## src/rtl/mips_bus_arbiter_if.sv

```systemverilog
// rtl/mips_bus_arbiter_if.sv - instruction/data ports and Avalon master bundle for mips_bus_arbiter
// master = arbiter view, slave = CPU/memory environment view.
interface mips_bus_arbiter_if;
  logic [31:0] i_address;
  logic        i_read;
  logic        i_waitrequest;
  logic [31:0] i_readdata;

  logic [31:0] d_address;
  logic        d_read;
  logic        d_write;
  logic [31:0] d_writedata;
  logic [3:0]  d_byteenable;
  logic        d_waitrequest;
  logic [31:0] d_readdata;

  logic [31:0] address;
  logic        read;
  logic        write;
  logic [31:0] writedata;
  logic [3:0]  byteenable;
  logic        waitrequest;
  logic [31:0] readdata;

  modport master (
    input  i_address, i_read, d_address, d_read, d_write, d_writedata, d_byteenable,
    input  waitrequest, readdata,
    output i_waitrequest, i_readdata, d_waitrequest, d_readdata,
    output address, read, write, writedata, byteenable
  );

  modport slave (
    output i_address, i_read, d_address, d_read, d_write, d_writedata, d_byteenable,
    output waitrequest, readdata,
    input  i_waitrequest, i_readdata, d_waitrequest, d_readdata,
    input  address, read, write, writedata, byteenable
  );
endinterface

```

## src/rtl/mips_bus_arbiter.sv

```systemverilog
// rtl/mips_bus_arbiter.sv - arbitrates MIPS instruction and data ports onto one Avalon master
// Optional ARB_ROUND_ROBIN_EN: round-robin tie-break; otherwise data port always wins ties.
module mips_bus_arbiter (
  input  logic               clk,
  input  logic               reset,
  mips_bus_arbiter_if.master bus,
  output logic [1:0]         grant,
  output logic               busy
);

  typedef enum logic [1:0] {
    IDLE  = 2'b00,
    GNT_I = 2'b01,
    GNT_D = 2'b10
  } state_t;

  state_t     state_q;
  logic [1:0] grant_q;
  logic       pend_i;
  logic       pend_d;
  logic       tie_to_d;

  assign pend_i = bus.i_read;
  assign pend_d = bus.d_read | bus.d_write;

`ifdef ARB_ROUND_ROBIN_EN
  logic last_d_q;  // 1 = data port completed the most recent transaction
  assign tie_to_d = ~last_d_q;
`else
  assign tie_to_d = 1'b1;
`endif

  // A granted port leaves on completion (request high, no wait) or on abort (request dropped).
  always_ff @(posedge clk or negedge reset) begin
    if (!reset) begin
      state_q  <= IDLE;
      grant_q  <= 2'b00;
`ifdef ARB_ROUND_ROBIN_EN
      last_d_q <= 1'b0;
`endif
    end else begin
      case (state_q)
        IDLE: begin
          if (pend_d && (tie_to_d || !pend_i)) begin
            state_q <= GNT_D;
            grant_q <= 2'b10;
          end else if (pend_i) begin
            state_q <= GNT_I;
            grant_q <= 2'b01;
          end
        end
        GNT_I: begin
          if (!pend_i || !bus.waitrequest) begin
            state_q <= IDLE;
            grant_q <= 2'b00;
`ifdef ARB_ROUND_ROBIN_EN
            if (pend_i) last_d_q <= 1'b0;
`endif
          end
        end
        GNT_D: begin
          if (!pend_d || !bus.waitrequest) begin
            state_q <= IDLE;
            grant_q <= 2'b00;
`ifdef ARB_ROUND_ROBIN_EN
            if (pend_d) last_d_q <= 1'b1;
`endif
          end
        end
        default: begin
          state_q <= IDLE;
          grant_q <= 2'b00;
        end
      endcase
    end
  end

  assign grant = grant_q;
  assign busy  = |grant_q;

  always_comb begin
    bus.address       = 32'h0;
    bus.read          = 1'b0;
    bus.write         = 1'b0;
    bus.writedata     = 32'h0;
    bus.byteenable    = 4'b0000;
    bus.i_waitrequest = 1'b1;
    bus.d_waitrequest = 1'b1;
    case (state_q)
      GNT_I: begin
        bus.address       = bus.i_address;
        bus.read          = bus.i_read;
        bus.byteenable    = 4'b1111;
        bus.i_waitrequest = bus.waitrequest;
      end
      GNT_D: begin
        bus.address       = bus.d_address;
        bus.write         = bus.d_write;
        bus.read          = bus.d_read & ~bus.d_write;  // write wins a read/write conflict
        bus.writedata     = bus.d_writedata;
        bus.byteenable    = bus.d_byteenable;
        bus.d_waitrequest = bus.waitrequest;
      end
      default: ;
    endcase
  end

  assign bus.i_readdata = bus.readdata;
  assign bus.d_readdata = bus.readdata;

endmodule

```

## src/flat_wrapper.sv

```systemverilog
// flat-port wrapper written by rule: the top's interface ports become plain ports
module mips_bus_arbiter_flat 
  (clk, reset, grant, busy, bus_i_address, bus_i_read, bus_d_address, bus_d_read, bus_d_write, bus_d_writedata, bus_d_byteenable, bus_waitrequest, bus_readdata, bus_i_waitrequest, bus_i_readdata, bus_d_waitrequest, bus_d_readdata, bus_address, bus_read, bus_write, bus_writedata, bus_byteenable);
  mips_bus_arbiter_if bus_i ();
  input  logic clk;
  input  logic reset;
  output logic [1:0] grant;
  output logic busy;
  input wire logic [$bits(bus_i.i_address)-1:0] bus_i_address;
  input wire logic [$bits(bus_i.i_read)-1:0] bus_i_read;
  input wire logic [$bits(bus_i.d_address)-1:0] bus_d_address;
  input wire logic [$bits(bus_i.d_read)-1:0] bus_d_read;
  input wire logic [$bits(bus_i.d_write)-1:0] bus_d_write;
  input wire logic [$bits(bus_i.d_writedata)-1:0] bus_d_writedata;
  input wire logic [$bits(bus_i.d_byteenable)-1:0] bus_d_byteenable;
  input wire logic [$bits(bus_i.waitrequest)-1:0] bus_waitrequest;
  input wire logic [$bits(bus_i.readdata)-1:0] bus_readdata;
  output wire logic [$bits(bus_i.i_waitrequest)-1:0] bus_i_waitrequest;
  output wire logic [$bits(bus_i.i_readdata)-1:0] bus_i_readdata;
  output wire logic [$bits(bus_i.d_waitrequest)-1:0] bus_d_waitrequest;
  output wire logic [$bits(bus_i.d_readdata)-1:0] bus_d_readdata;
  output wire logic [$bits(bus_i.address)-1:0] bus_address;
  output wire logic [$bits(bus_i.read)-1:0] bus_read;
  output wire logic [$bits(bus_i.write)-1:0] bus_write;
  output wire logic [$bits(bus_i.writedata)-1:0] bus_writedata;
  output wire logic [$bits(bus_i.byteenable)-1:0] bus_byteenable;
  assign bus_i.i_address = bus_i_address;
  assign bus_i.i_read = bus_i_read;
  assign bus_i.d_address = bus_d_address;
  assign bus_i.d_read = bus_d_read;
  assign bus_i.d_write = bus_d_write;
  assign bus_i.d_writedata = bus_d_writedata;
  assign bus_i.d_byteenable = bus_d_byteenable;
  assign bus_i.waitrequest = bus_waitrequest;
  assign bus_i.readdata = bus_readdata;
  assign bus_i_waitrequest = bus_i.i_waitrequest;
  assign bus_i_readdata = bus_i.i_readdata;
  assign bus_d_waitrequest = bus_i.d_waitrequest;
  assign bus_d_readdata = bus_i.d_readdata;
  assign bus_address = bus_i.address;
  assign bus_read = bus_i.read;
  assign bus_write = bus_i.write;
  assign bus_writedata = bus_i.writedata;
  assign bus_byteenable = bus_i.byteenable;
  mips_bus_arbiter u_core (.clk(clk), .reset(reset), .bus(bus_i), .grant(grant), .busy(busy));
endmodule
```

## config.mk

```make
export PLATFORM = asap7
export DESIGN_NAME = mips_bus_arbiter_flat
export DESIGN_NICKNAME = d
export VERILOG_FILES = /design/src/rtl/mips_bus_arbiter_if.sv /design/src/rtl/mips_bus_arbiter.sv /design/src/flat_wrapper.sv
export SDC_FILE = /design/constraint.sdc
export NUM_CORES = 1
export LEC_CHECK = 0
export BUFFER_PORTS_ARGS = -buffer_cell BUFx2_ASAP7_75t_R
export CAP_MARGIN = 40
export CORE_ASPECT_RATIO = 1.4
export CORE_MARGIN = 1
export CORE_UTILIZATION = 26
export CORNER = BC
export DETAILED_ROUTE_END_ITERATION = 12
export PLACE_DENSITY = 0.79
export SYNTH_ARGS = -nofsm -noshare
export SYNTH_HDL_FRONTEND = slang
export SYNTH_SLANG_ARGS = --single-unit
```

## constraint.sdc

```tcl
# times in ps, capacitances in fF
create_clock -name clk -period 161 [get_ports clk]
set_input_delay 16.1 -clock clk [delete_from_list [all_inputs] [get_ports clk]]
set_output_delay 16.1 -clock clk [all_outputs]
set_load 2 [all_outputs]
```

# Word-level counts from Yosys, hierarchy flattened
# Cells that the tools add are included.
[word_totals] inputBits=138 register_bits=2
[op_classes] reduce_logical=8 n_mux=12 bitwise=3 n_eq_ne=5
[ops] op="$pmux W32 S2" n=1
[ops] op="$mux W32" n=1
[ops] op="$mux W2" n=4
[ops] op="$pmux W4 S2" n=1
[ops] op="$pmux W2 S3" n=1
[ops] op="$ne A2 B1 Y1 const B" n=2
[ops] op="$logic_not A1 Y1" n=3
[ops] op="$mux W1" n=3
[ops] op="$ne A3 B2 Y1 const B" n=1
[ops] op="$reduce_and A3 Y1" n=1
[ops] op="$eq A2 B1 Y1 const B" n=1
[ops] op="$eq A2 B2 Y1 const B" n=1
[ops] op="$logic_not A2 Y1" n=1
[ops] op="$logic_or A1 B1 Y1" n=2
[ops] op="$pmux W1 S2" n=1
[ops] op="$reduce_or A2 Y1" n=1
[ops] op="$and A1 B1 Y1" n=1
[ops] op="$not A1 Y1" n=1
[ops] op="$or A1 B1 Y1" n=1

# Logic depth before layout (Yosys ltp)
# Gate-level depths: netlist of the first run.
[logic_depth] depth_word=5 mapped_depth=4 depth_no_buf=3

# Worst setup path after synthesis of the first run
# OpenSTA, ideal clock, no wires.
[synth_timing] path_type="register to output" startpoint="register u_core.grant[1] (netlist name)" endpoint="output port bus_address[25]" path_stages_with_launch=5 n_path_buf=1 required_ps=144.9 arrival_ps=129.5 slack_ps=15.4 path_cell_list="DFFASRHQNx1 > INVx4 > AND2x4 > BUFx6f > AO22x2"
[synth_lines] item="to (decl)" line_no="flat_wrapper.sv:22" text="output wire logic [$bits(bus_i.address)-1:0] bus_address;"

==> results of run 1 <==
[through the flow]
step / setup WS (ps) / cell area, um^2 / power, mW
after floorplan: 15.4 / 16.1 / 0.224
after detailed placement: 4.01 / 25.7 / 0.306
final: -9.54 / 31.0 / 0.434
after global placement: 6.88 / 25.7 / 0.303
after global routing: -10.0 / 31.0 / 0.447
after CTS: -4.72 / 30.9 / 0.432
[metal layers]
metal	up-vias	global-route usage	part of all wire
M7	-	0	0
M6	0	0.00781	0.0062
M5	27	0.0552	0.10
M4	147	0.0588	0.16
M3	263	0.170	0.40
M2	1093	0.177	0.33
M1	809	-	-
[final cells by class]
type / instances / area (um^2) / area share
Multi-Input combinational cell: 95 / 11.1 / 0.359
Tie cell: 2 / 0.0875 / 0.00282
Tap cell: 68 / 1.98 / 0.0639
Inverter: 4 / 0.335 / 0.0108
Timing Repair inverter: 1 / 0.102 / 0.00329
Timing Repair Buffer: 195 / 16.4 / 0.529
Sequential cell: 2 / 0.758 / 0.0244
Clock buffer: 3 / 0.219 / 0.00705
[power groups by stage]
stage	clock network (mW)	registers, mW	logic (mW)
after detailed placement	0	0.0183	0.287
after global routing	0.0372	0.0163	0.393
final	0.0354	0.0163	0.382
after floorplan	0	0.0189	0.205
after CTS	0.0352	0.0163	0.380
after global placement	0	0.0182	0.285
[repair_timing]
item                                    in CTS  in global routing
endpoints found under the setup margin      72                 72
setup buffers                                8                  0
hold buffers                                 2                  0
gates resized for setup                    106                  5
hold endpoints to repair                     2                  0
pin swaps                                   40                 21
gates cloned                                16                  0
[layout by cell type (no fill, tap or decap), types with 2 or more instances in the layout]
cell         count
BUFx2          115
BUFx3           72
AND3x1          34
AO22x2          32
AND2x4          12
BUFx6f           8
AO21x1           4
AND2x2           4
OA21x2           3
BUFx12f          3
INVx5            2
AND2x6           2
INVx1            2
OR3x1            2
DFFASRHQNx1      2
TIEHIx1          2
[tightest hold or removal path: stages]
cell   delay (ps)
BUFx2          10
BUFx2          11
BUFx2          13
[worst paths after layout]
path,end,slack [ps]
max,bus_writedata[20],-10
max reg2reg,u_core.grant[0]$_DFFE_PN0P_,27
min in group clk,u_core.grant[1]$_DFFE_PN0P_,10
max in group asynchronous,u_core.grant[1]$_DFFE_PN0P_,143
min,u_core.grant[0]$_DFFE_PN0P_,6
min reg2reg,u_core.grant[0]$_DFFE_PN0P_,84
[kinds of logic (layout without fill, tap and decap cells)]
family / Yosys count / after routing / synth area share
flops: 2 / 2 / 0.0472
compound gates: 40 / 40 / 0.333
other cells: 1 / 2 / 0.00272
buf+inv: 81 / 203 / 0.387
simple gates: 41 / 55 / 0.230
==> results.md, run 1 <==
- Status: complete, but fails checks
- Failing checks: negative setup slack
- Sequential share of the synthesized area: 0.0472
- Ys flop type: DFFASRHQNx1
- Port Buffers: 180
- Grt ovf: 0
- Htree depth: 1
- Clk slew on worst S/H paths: 6 ps
- Initial Util: 0.266
- WP depth: 4
- NumNets Final: 442
- Area leader, netlist: BUFx2
- Die X: 8.64 um
- Net switching power: 0.163 mW
- Max transition margin: 0.874
- CP required: 145 ps
- Initial DRC count: 22
- Worst hold path type: input port to async pin
- Final hold viol count: 0
- Worst-case clock buffer depth: 2
- Comb pwr share: 0.881
- Max Cap Viol: 0
- Fmax: 5860 MHz
- Clock sink count: 2
- Setup TNS: -318 ps
- CP arrival: 154 ps
- Post-synthesis register bit count: 2
- # setup viols final: 72
- Seq pwr share: 0.038
- CTS tree: done
- CP max stage cell: DFFASRHQNx1
- Total Routed Length: 804 um
- Clock root buffer: BUFx2
- Worst Path Max Fanout: 32
- Crit path launch: u_core.grant[0]$_DFFE_PN0P_
- Netlist cell types: 17
- Ratio of cells with drive above 1 in the final layout: 0.841
- Pin count of the biggest net entering global routing: 33
- Synthesis-to-layout area growth: 93.1%
- Synth Area per Inst: 0.0974 um^2
- Layout Cells excl Fill: 370
- I/O pin count: 277
- Critical path class: flop to output pin
- M4 routed WL: 125 um
- Fin util: 0.513
- Wl on M2: 269 um
- Internal: 0.270 mW
- Global placement routability congestion: 0.585
- Hpwl dp: 564 um
- Total core area: 60.5 um^2
- Inst Count DP: 341
- Via density: 6.32
- Worst Path Buf+Inv: 3
- Dominant cells by area after synthesis: BUFx2 (30%), AO22x2 (24%), AND3x1 (19%)
- Drt first pass iters: 3
- M3 Wirelength: 320 um
- Async S/R FF share, synth: 1.00
- Switch share: 0.376
- Syn. warnings: 1
- Pins over their slew limit: 0
- Most common cell in the netlist: BUFx2
- Total Routing Usage GR: 0.0938
- ANT cells: 0
- First-pass GRT wire length: 1150 um
- RR Startpoint: u_core.grant[0]$_DFFE_PN0P_
- FF-to-FF path depth: 4
- Leak: 21.7 nW
- Worst-Margin Slew: 40.5 ps
- Max incr delay on CP: 44 ps
- CTS buffer count: 3
- Crit path cell chain: BUFx6f -> BUFx12f -> AND3x1 -> BUFx3
- Synth top area share: 0.299
- Vias: 2339
- DIE AREA: 97.7 um^2
- Routed len/inst: 2.17 um
- Post-Synthesis Cell Area: 16.1 um^2
- Clock share of power: 0.082
- Post-synth top cells: BUFx2 (66), AND3x1 (34), AO22x2 (26), BUFx3 (8), AO22x1 (6)
- Row count: 34
- Worst-Skew Late Latency: 24 ps
- Final setup margin: -9.54 ps
- # fillers: 293
- Max reg flops: 2
- Hold WS: 6.33 ps
- Critical path capture point type: output pin
- Crit share post-route: 1.06
- Max IR drop VDD: 2310 uV
- Fin crit period: 171 ps
- Largest delay share family, worst path: buffers and inverters
- Drt drc: 0
- Skew final: 1.02 ps
- Cells after Synth: 165
- Die H: 11.3 um
- RSZ-0062 raised after global routing: true
- P per Cell Area: 14000 mW/mm^2
- Setup crit start kind: flop
- Number of routed nets with antenna violations: 0
- Vias in the first global route: 2176
No activity file was read; power rests on OpenSTA's default activity.
==> run 2, diff against run 1 <==
--- a/config.mk
+++ b/config.mk
@@ -12,6 +12,7 @@
 export CORE_UTILIZATION = 26
 export CORNER = BC
 export DETAILED_ROUTE_END_ITERATION = 12
+export GPL_TIMING_DRIVEN = 0
 export PLACE_DENSITY = 0.79
 export SYNTH_ARGS = -nofsm -noshare
 export SYNTH_HDL_FRONTEND = slang
==> run 2 against run 1 <==
Net effect: the flow still finishes with violations (negative setup slack); setup slack got worse by 6.3 ps; maximum frequency fell by 3.6%; register-to-register slack barely moved; clock power fell by 2%; sequential share of layout area fell by 0.53 points; critical path type unchanged; critical endpoint is now bus_address[17]; largest cell class unchanged; highest routed layer is now M5.
==> results.md, run 2 (synthesis gave the netlist of run 1 again) <==
- Status: complete, but fails checks
- Failing checks: negative setup slack
- Total Routing Usage GR: 0.107 (+0.0135)
- Commonest non-fill, non-tap cell in the layout: BUFx2
- NumNets Final: 572 (+29%)
- M3 Wirelength: 340 um (+6.3%)
- Setup TNS: -828 ps (-510 ps)
- Total Routed Length: 918 um (+14%)
- Comb pwr share: 0.896 (+0.015)
- Pins over their slew limit: 0 (unchanged)
- CTS buffer count: 3 (unchanged)
- Grt ovf: 0 (unchanged)
- Synthesis-to-layout area growth: 146%
- CP arrival: 161 ps (+6 ps)
- Worst-case clock buffer depth: 2 (unchanged)
- Max reg flops: 2 (unchanged)
- Clk slew on worst S/H paths: 5 ps (about the same)
- Die H: 11.3 um (unchanged)
- Fmax: 5650 MHz (-3.6%)
- Critical path class: flop to output pin
- Commonest cells after routing, fill and taps aside: BUFx2 (266), BUFx3 (58), AND3x1 (34)
- P per Cell Area: 12600 mW/mm^2 (-9.6%)
- Internal: 0.314 mW (+16%)
- CP required: 145 ps (about the same)
- I/O pin count: 277 (unchanged)
- Initial Util: 0.266 (unchanged)
- Max IR drop VDD: 2020 uV (-13%)
- # fillers: 348 (+19%)
- Htree depth: 1 (unchanged)
- Drt drc: 0 (unchanged)
- Global placement routability congestion: 0.589 (+0.63%)
- Die X: 8.64 um (unchanged)
- FF-to-FF setup slack: 26 ps (about the same)
- # setup viols final: 72 (unchanged)
- Switch share: 0.371 (-0.00555)
- RSZ-0062 raised after global routing: true
- DIE AREA: 97.7 um^2 (unchanged)
- Max Cap Viol: 0 (unchanged)
- Worst-Skew Late Latency: 24 ps (about the same)
- Wl on M2: 301 um (+12%)
- Worst hold path type: input port to async pin
- Drt first pass iters: 4 (+1)
- Post-Place Setup Slack: -8.28 ps (-12.3 ps)
- Leak: 25.9 nW (+19%)
- M4 routed WL: 163 um (+30%)
- Final setup margin: -15.9 ps (-6.34 ps)
- Number of routed nets with antenna violations: 0 (unchanged)
- Worst Path Max Fanout: 6 (-81%)
- Row count: 34 (unchanged)
- Initial DRC count: 27 (+23%)
- Max transition margin: 0.874 (about the same)
- Clock share of power: 0.069 (-0.013)
- Final hold viol count: 0 (unchanged)
- Vias: 2735 (+17%)
- First-pass GRT wire length: 1340 um (+16%)
- RR Startpoint: u_core.grant[0]$_DFFE_PN0P_
- Crit share post-route: 1.10 (+0.0394)
- Vias in the first global route: 2758 (+27%)
- Routed len/inst: 1.84 um (-16%)
- Total core area: 60.5 um^2 (unchanged)
- Port Buffers: 244 (+36%)
- Worst-Margin Slew: 40.4 ps (-0.0751 ps)
- Max Used Layer: M5
- Net switching power: 0.185 mW (+14%)
- Setup crit start kind: flop
- Ratio of cells with drive above 1 in the final layout: 0.875 (+0.0339)
- Fin crit period: 177 ps (+6.34 ps)
- Hpwl dp: 807 um (+43%)
- Clock sink count: 2 (unchanged)
- FF-to-FF path depth: 5 (+1)
- ANT cells: 0 (unchanged)
- Seq pwr share: 0.035 (-0.003)
- Via density: 5.47 (-13%)
- Critical path capture point type: output pin
- Reg-to-Reg End: u_core.grant[0]$_DFFE_PN0P_
- CTS tree: done
- Skew final: 0.577 ps (-0.440 ps)
- Pin count of the biggest net entering global routing: 11 (-67%)
- Clock root buffer: BUFx2
-- run 2: cell types whose count changed in the layout (fill, tap and decap cells not counted) --
cell and delta:
INVx8 -1, BUFx2 +151, INVx4 +2, BUFx3 -14, BUFx6f +8, BUFx12f -2
AND2x2 -3, AND2x6 -2, AND2x4 -8, AO22x1 +6, BUFx4f +1, INVx5 -2
AO22x2 -6
-- run 2: critical path: stages, from the launching register on --
cell and delay [ps]:
DFFASRHQNx1 53, INVx4 11, AND2x4 21, BUFx3 17, AO22x2 20, BUFx6f 12
-- run 2: metrics by stage --
step	cells	hold slack, ps	power [mW]	instance area (um^2)	util
6_report	500	7.43	0.500	39.5	0.654
5_1_grt	500	6.91	0.518	39.5	0.654
4_1_cts	496	7.07	0.488	38.8	0.641
3_5_place_dp	478	9.60	0.407	35.9	0.593
3_3_place_gp	478	9.40	0.404	35.9	0.593
2_1_floorplan	166	-0.803	0.224	16.1	-
-- run 2: power by group through the flow --
stage | Clock [mW] | Combinational, mW | Sequential, mW
after floorplan | 0 | 0.205 | 0.0189
after global placement | 0 | 0.385 | 0.0191
after detailed placement | 0 | 0.388 | 0.0192
after CTS | 0.0348 | 0.435 | 0.0183
after global routing | 0.0367 | 0.464 | 0.0177
final | 0.0346 | 0.447 | 0.0176
-- run 2: final cells by class --
| cell class | instances | area, um^2 | area share |
|---|---|---|---|
| timing repair buffer | 263 | 20.5 | 0.518 |
| multi-input combinational | 82 | 9.26 | 0.234 |
| buffer | 76 | 6.50 | 0.165 |
| tap | 68 | 1.98 | 0.0502 |
| sequential | 2 | 0.758 | 0.0192 |
| inverter | 4 | 0.262 | 0.00664 |
| clock buffer | 3 | 0.219 | 0.00553 |
| tie | 2 | 0.0875 | 0.00221 |
-- run 2: worst max-delay path by stage --
stage | startpoint | endpoint | slack (ps) | cells past startpoint
2_1_floorplan | u_core.grant[1]$_DFFE_PN0P_ | bus_address[25] | 15 | 4
3_3_place_gp | u_core.grant[1]$_DFFE_PN0P_ | bus_address[16] | -7 | 5
3_5_place_dp | u_core.grant[1]$_DFFE_PN0P_ | bus_address[10] | -8 | 5
4_1_cts | u_core.grant[1]$_DFFE_PN0P_ | bus_address[11] | -16 | 5
5_1_grt | u_core.grant[1]$_DFFE_PN0P_ | bus_address[28] | -22 | 5
6_report | u_core.grant[1]$_DFFE_PN0P_ | bus_address[17] | -16 | 5
-- run 2: routing by layer --
metal,up-vias,GRT usage
M1,1056,-
M2,1228,0.208
M3,327,0.185
M4,124,0.0759
M5,0,0.0650
M6,0,0
M7,-,0
-- run 2: repair_timing --
item	CTS	global route
hold buffers	2	0
pin swaps	6	1
endpoints found under the hold margin	2	0
setup endpoints to repair	68	73
gates cloned	2	1
gates resized for setup	63	14
setup buffers	12	4
==> run 3, diff against run 2 <==
--- a/config.mk
+++ b/config.mk
@@ -11,8 +11,8 @@
 export CORE_MARGIN = 1
 export CORE_UTILIZATION = 26
 export CORNER = BC
+export CTS_BUF_LIST = BUFx4_ASAP7_75t_R BUFx8_ASAP7_75t_R
 export DETAILED_ROUTE_END_ITERATION = 12
-export GPL_TIMING_DRIVEN = 0
 export PLACE_DENSITY = 0.79
 export SYNTH_ARGS = -nofsm -noshare
 export SYNTH_HDL_FRONTEND = slang
==> run 3 against run 2 <==
Net effect: the flow still finishes with violations (negative setup slack); register-to-register slack about the same; via count down 14%; count of clock-buffer cells in the layout unchanged; cell count down 26%; cell area down 21%; maximum frequency up 0.22%; non-clock buffer count down 142; clock skew up 0.070 ps; combinational power down 14%; first-iteration DRC count down 81%; sequential share of layout area up 0.50 points; sequential power down 8%; critical path type unchanged; largest cell class unchanged.
==> results.md, run 3 (synthesis gave the netlist of run 1 again) <==
- Global placement routability congestion: 0.585 (-0.63%)
- Leak: 22.0 nW (-15%)
- CTS tree: done
- Failing checks: negative setup slack
- Layout Cell Area excl Fill: 31.3 um^2 (-21%)
- M3 Wirelength: 321 um (-5.6%)
- DIE AREA: 97.7 um^2 (unchanged)
- Pins over their slew limit: 0 (unchanged)
- CTS buffer count: 3 (unchanged)
- Post-Place Setup Slack: 4.01 ps (+12.3 ps)
- M4 routed WL: 130 um (-20%)
- Vias: 2355 (-14%)
- Worst-case clock buffer depth: 2 (unchanged)
- RSZ-0062 raised after global routing: true
- Net switching power: 0.164 mW (-12%)
- Inst Count DP: 341 (-29%)
- Grt ovf: 0 (unchanged)
- Switch share: 0.360 (-0.0106)
- Total power: 0.455 mW (-8.9%)
- Commonest non-fill, non-tap cell in the layout: BUFx2
- Critical path class: flop to output pin
- Routed len/inst: 2.19 um (+19%)
- Max transition margin: 0.926 (+0.0524)
- First-pass GRT wire length: 1150 um (-14%)
- Die H: 11.3 um (unchanged)
- Largest delay share family, worst path: buffers and inverters
- Wl on M2: 271 um (-10%)
- Skew final: 0.647 ps (+0.0700 ps)
- Fin crit period: 176 ps (-0.390 ps)
- Port Buffers: 180 (-26%)
- Worst Hold Depth: 2
- Initial DRC count: 5 (-81%)
- Number of routed nets with antenna violations: 0 (unchanged)
- Commonest cells after routing, fill and taps aside: BUFx2 (113), BUFx3 (72), AND3x1 (34)
- Worst Path Max Fanout: 18 (+12)
- I/O pin count: 277 (unchanged)
- CP required: 145 ps (about the same)
- Total core area: 60.5 um^2 (unchanged)
- Crit share post-route: 1.10 (-0.00242)
- Drt drc: 0 (unchanged)
- Critical path capture point type: output pin
- Clock sink count: 2 (unchanged)
- # fillers: 286 (-18%)
- Row count: 34 (unchanged)
- Comb pwr share: 0.843 (-0.053)
- Clock root buffer: BUFx4
- Internal: 0.291 mW (-7.4%)
- Htree depth: 1 (unchanged)
- Worst Path Buf+Inv: 4 (+1)
- Drt first pass iters: 2 (-2)
- Clock share of power: 0.121 (+0.052)
- NumNets Final: 444 (-22%)
- Worst hold path type: input port to flop
- FF-to-FF path depth: 4 (-1)
- Max incr delay on CP: 40 ps (-12 ps)
- Ratio of cells with drive above 1 in the final layout: 0.842 (-0.0329)
- Max Used Layer: M6
- Synthesis-to-layout area growth: 94.8%
- Crit path cell chain: BUFx6f -> INVx8 -> BUFx12f -> AND3x1 -> BUFx3
- Max Cap Viol: 0 (unchanged)
- CP max stage cell: DFFASRHQNx1
- Total Routing Usage GR: 0.0939 (-0.0133)
- Vias in the first global route: 2176 (-21%)
- Worst-Skew Late Latency: 32 ps (+8 ps)
- Max reg flops: 2 (unchanged)
- P per Cell Area: 14500 mW/mm^2 (+15%)
- WP depth: 5 (unchanged)
- Fin util: 0.518 (-0.136)
- Setup TNS: -881 ps (-52.7 ps)
- CP arrival: 160 ps (about the same)
- Pin count of the biggest net entering global routing: 33 (+22)
- Area of the multi-input gates: 11.1 um^2 (+20%)
- Status: complete, but fails checks
- Via density: 6.33 (+16%)
- Worst-Margin Slew: 23.6 ps (-16.8 ps)
- Final hold viol count: 0 (unchanged)
- Max IR drop VDD: 2380 uV (+18%)
- Hold WS: 1.54 ps (-5.89 ps)
- Post-DP Area: 25.7 um^2 (-28%)
- ANT cells: 0 (unchanged)
- Storage cell area: 0.758 um^2 (unchanged)
- Seq pwr share: 0.036 (about the same)
- Die X: 8.64 um (unchanged)
- Final setup margin: -15.5 ps (+0.390 ps)
- Initial Util: 0.266 (unchanged)
- # setup viols final: 73 (+1.4%)
- Total Routed Length: 815 um (-11%)
- Clk slew on worst S/H paths: 6 ps (about the same)
- Setup crit start kind: flop
- Layout Cells excl Fill: 372 (-26%)
- Fmax: 5670 MHz (+0.22%)
- Hpwl dp: 564 um (-30%)
-- run 3: cell count changes in the layout (fill, tap and decap cells not counted), moves of 2 or more --
| cell | before | now |
|---|---|---|
| BUFx2 | 266 | 113 |
| BUFx3 | 58 | 72 |
| AND2x4 | 4 | 12 |
| BUFx6f | 16 | 8 |
| AO22x1 | 6 | 0 |
| AO22x2 | 26 | 32 |
| AND2x2 | 1 | 4 |
| BUFx4 | 0 | 3 |
| AND2x6 | 0 | 2 |
| BUFx12f | 1 | 3 |
-- run 3: power by group through the flow --
stage / clock network (mW) / registers (mW) / logic [mW]
after floorplan: 0 / 0.0189 / 0.205
after global placement: 0 / 0.0182 / 0.285
after detailed placement: 0 / 0.0183 / 0.287
after CTS: 0.0548 / 0.0162 / 0.381
after global routing: 0.0569 / 0.0163 / 0.395
final: 0.0550 / 0.0162 / 0.384
-- run 3: metal layers --
| layer | vias to the layer above | GRT usage |
|---|---|---|
| M1 | 813 | - |
| M2 | 1086 | 0.176 |
| M3 | 278 | 0.170 |
| M4 | 151 | 0.0588 |
| M5 | 27 | 0.0552 |
| M6 | 0 | 0.00781 |
| M7 | - | 0 |
-- run 3: layout make-up --
| cell class | instances | area share |
|---|---|---|
| Inverter | 4 | 0.0112 |
| Clock buffer | 3 | 0.00978 |
| Timing Repair inverter | 1 | 0.00279 |
| Tap cell | 68 | 0.0633 |
| Tie cell | 2 | 0.00279 |
| Sequential cell | 2 | 0.0242 |
| Timing Repair Buffer | 197 | 0.531 |
| Multi-Input combinational cell | 95 | 0.355 |
-- run 3: worst paths after layout --
check | start | to | slack, ps
worst max-delay path | u_core.grant[1]$_DFFE_PN0P_ | bus_writedata[23] | -15
worst min-delay path | bus_d_read | u_core.grant[1]$_DFFE_PN0P_ | 2
worst max register to register | u_core.grant[0]$_DFFE_PN0P_ | u_core.grant[0]$_DFFE_PN0P_ | 26
worst min register to register | u_core.grant[1]$_DFFE_PN0P_ | u_core.grant[0]$_DFFE_PN0P_ | 84
max in group asynchronous | reset | u_core.grant[1]$_DFFE_PN0P_ | 140
min in group asynchronous | reset | u_core.grant[0]$_DFFE_PN0P_ | 10
-- run 3: what timing repair did --
action	in CTS	in global routing
gates cloned	16	1
gates resized for setup	108	4
pin swaps	41	14
setup buffers	8	0
hold buffers	3	0
setup endpoints to repair	73	73
endpoints found under the hold margin	2	0
-- run 3: worst register-to-register path, stage delays in order, from the launching register on --
cell and delay [ps]:
DFFASRHQNx1 44, BUFx6f 20, BUFx6f 21, AND3x1 20
OA21x2 16
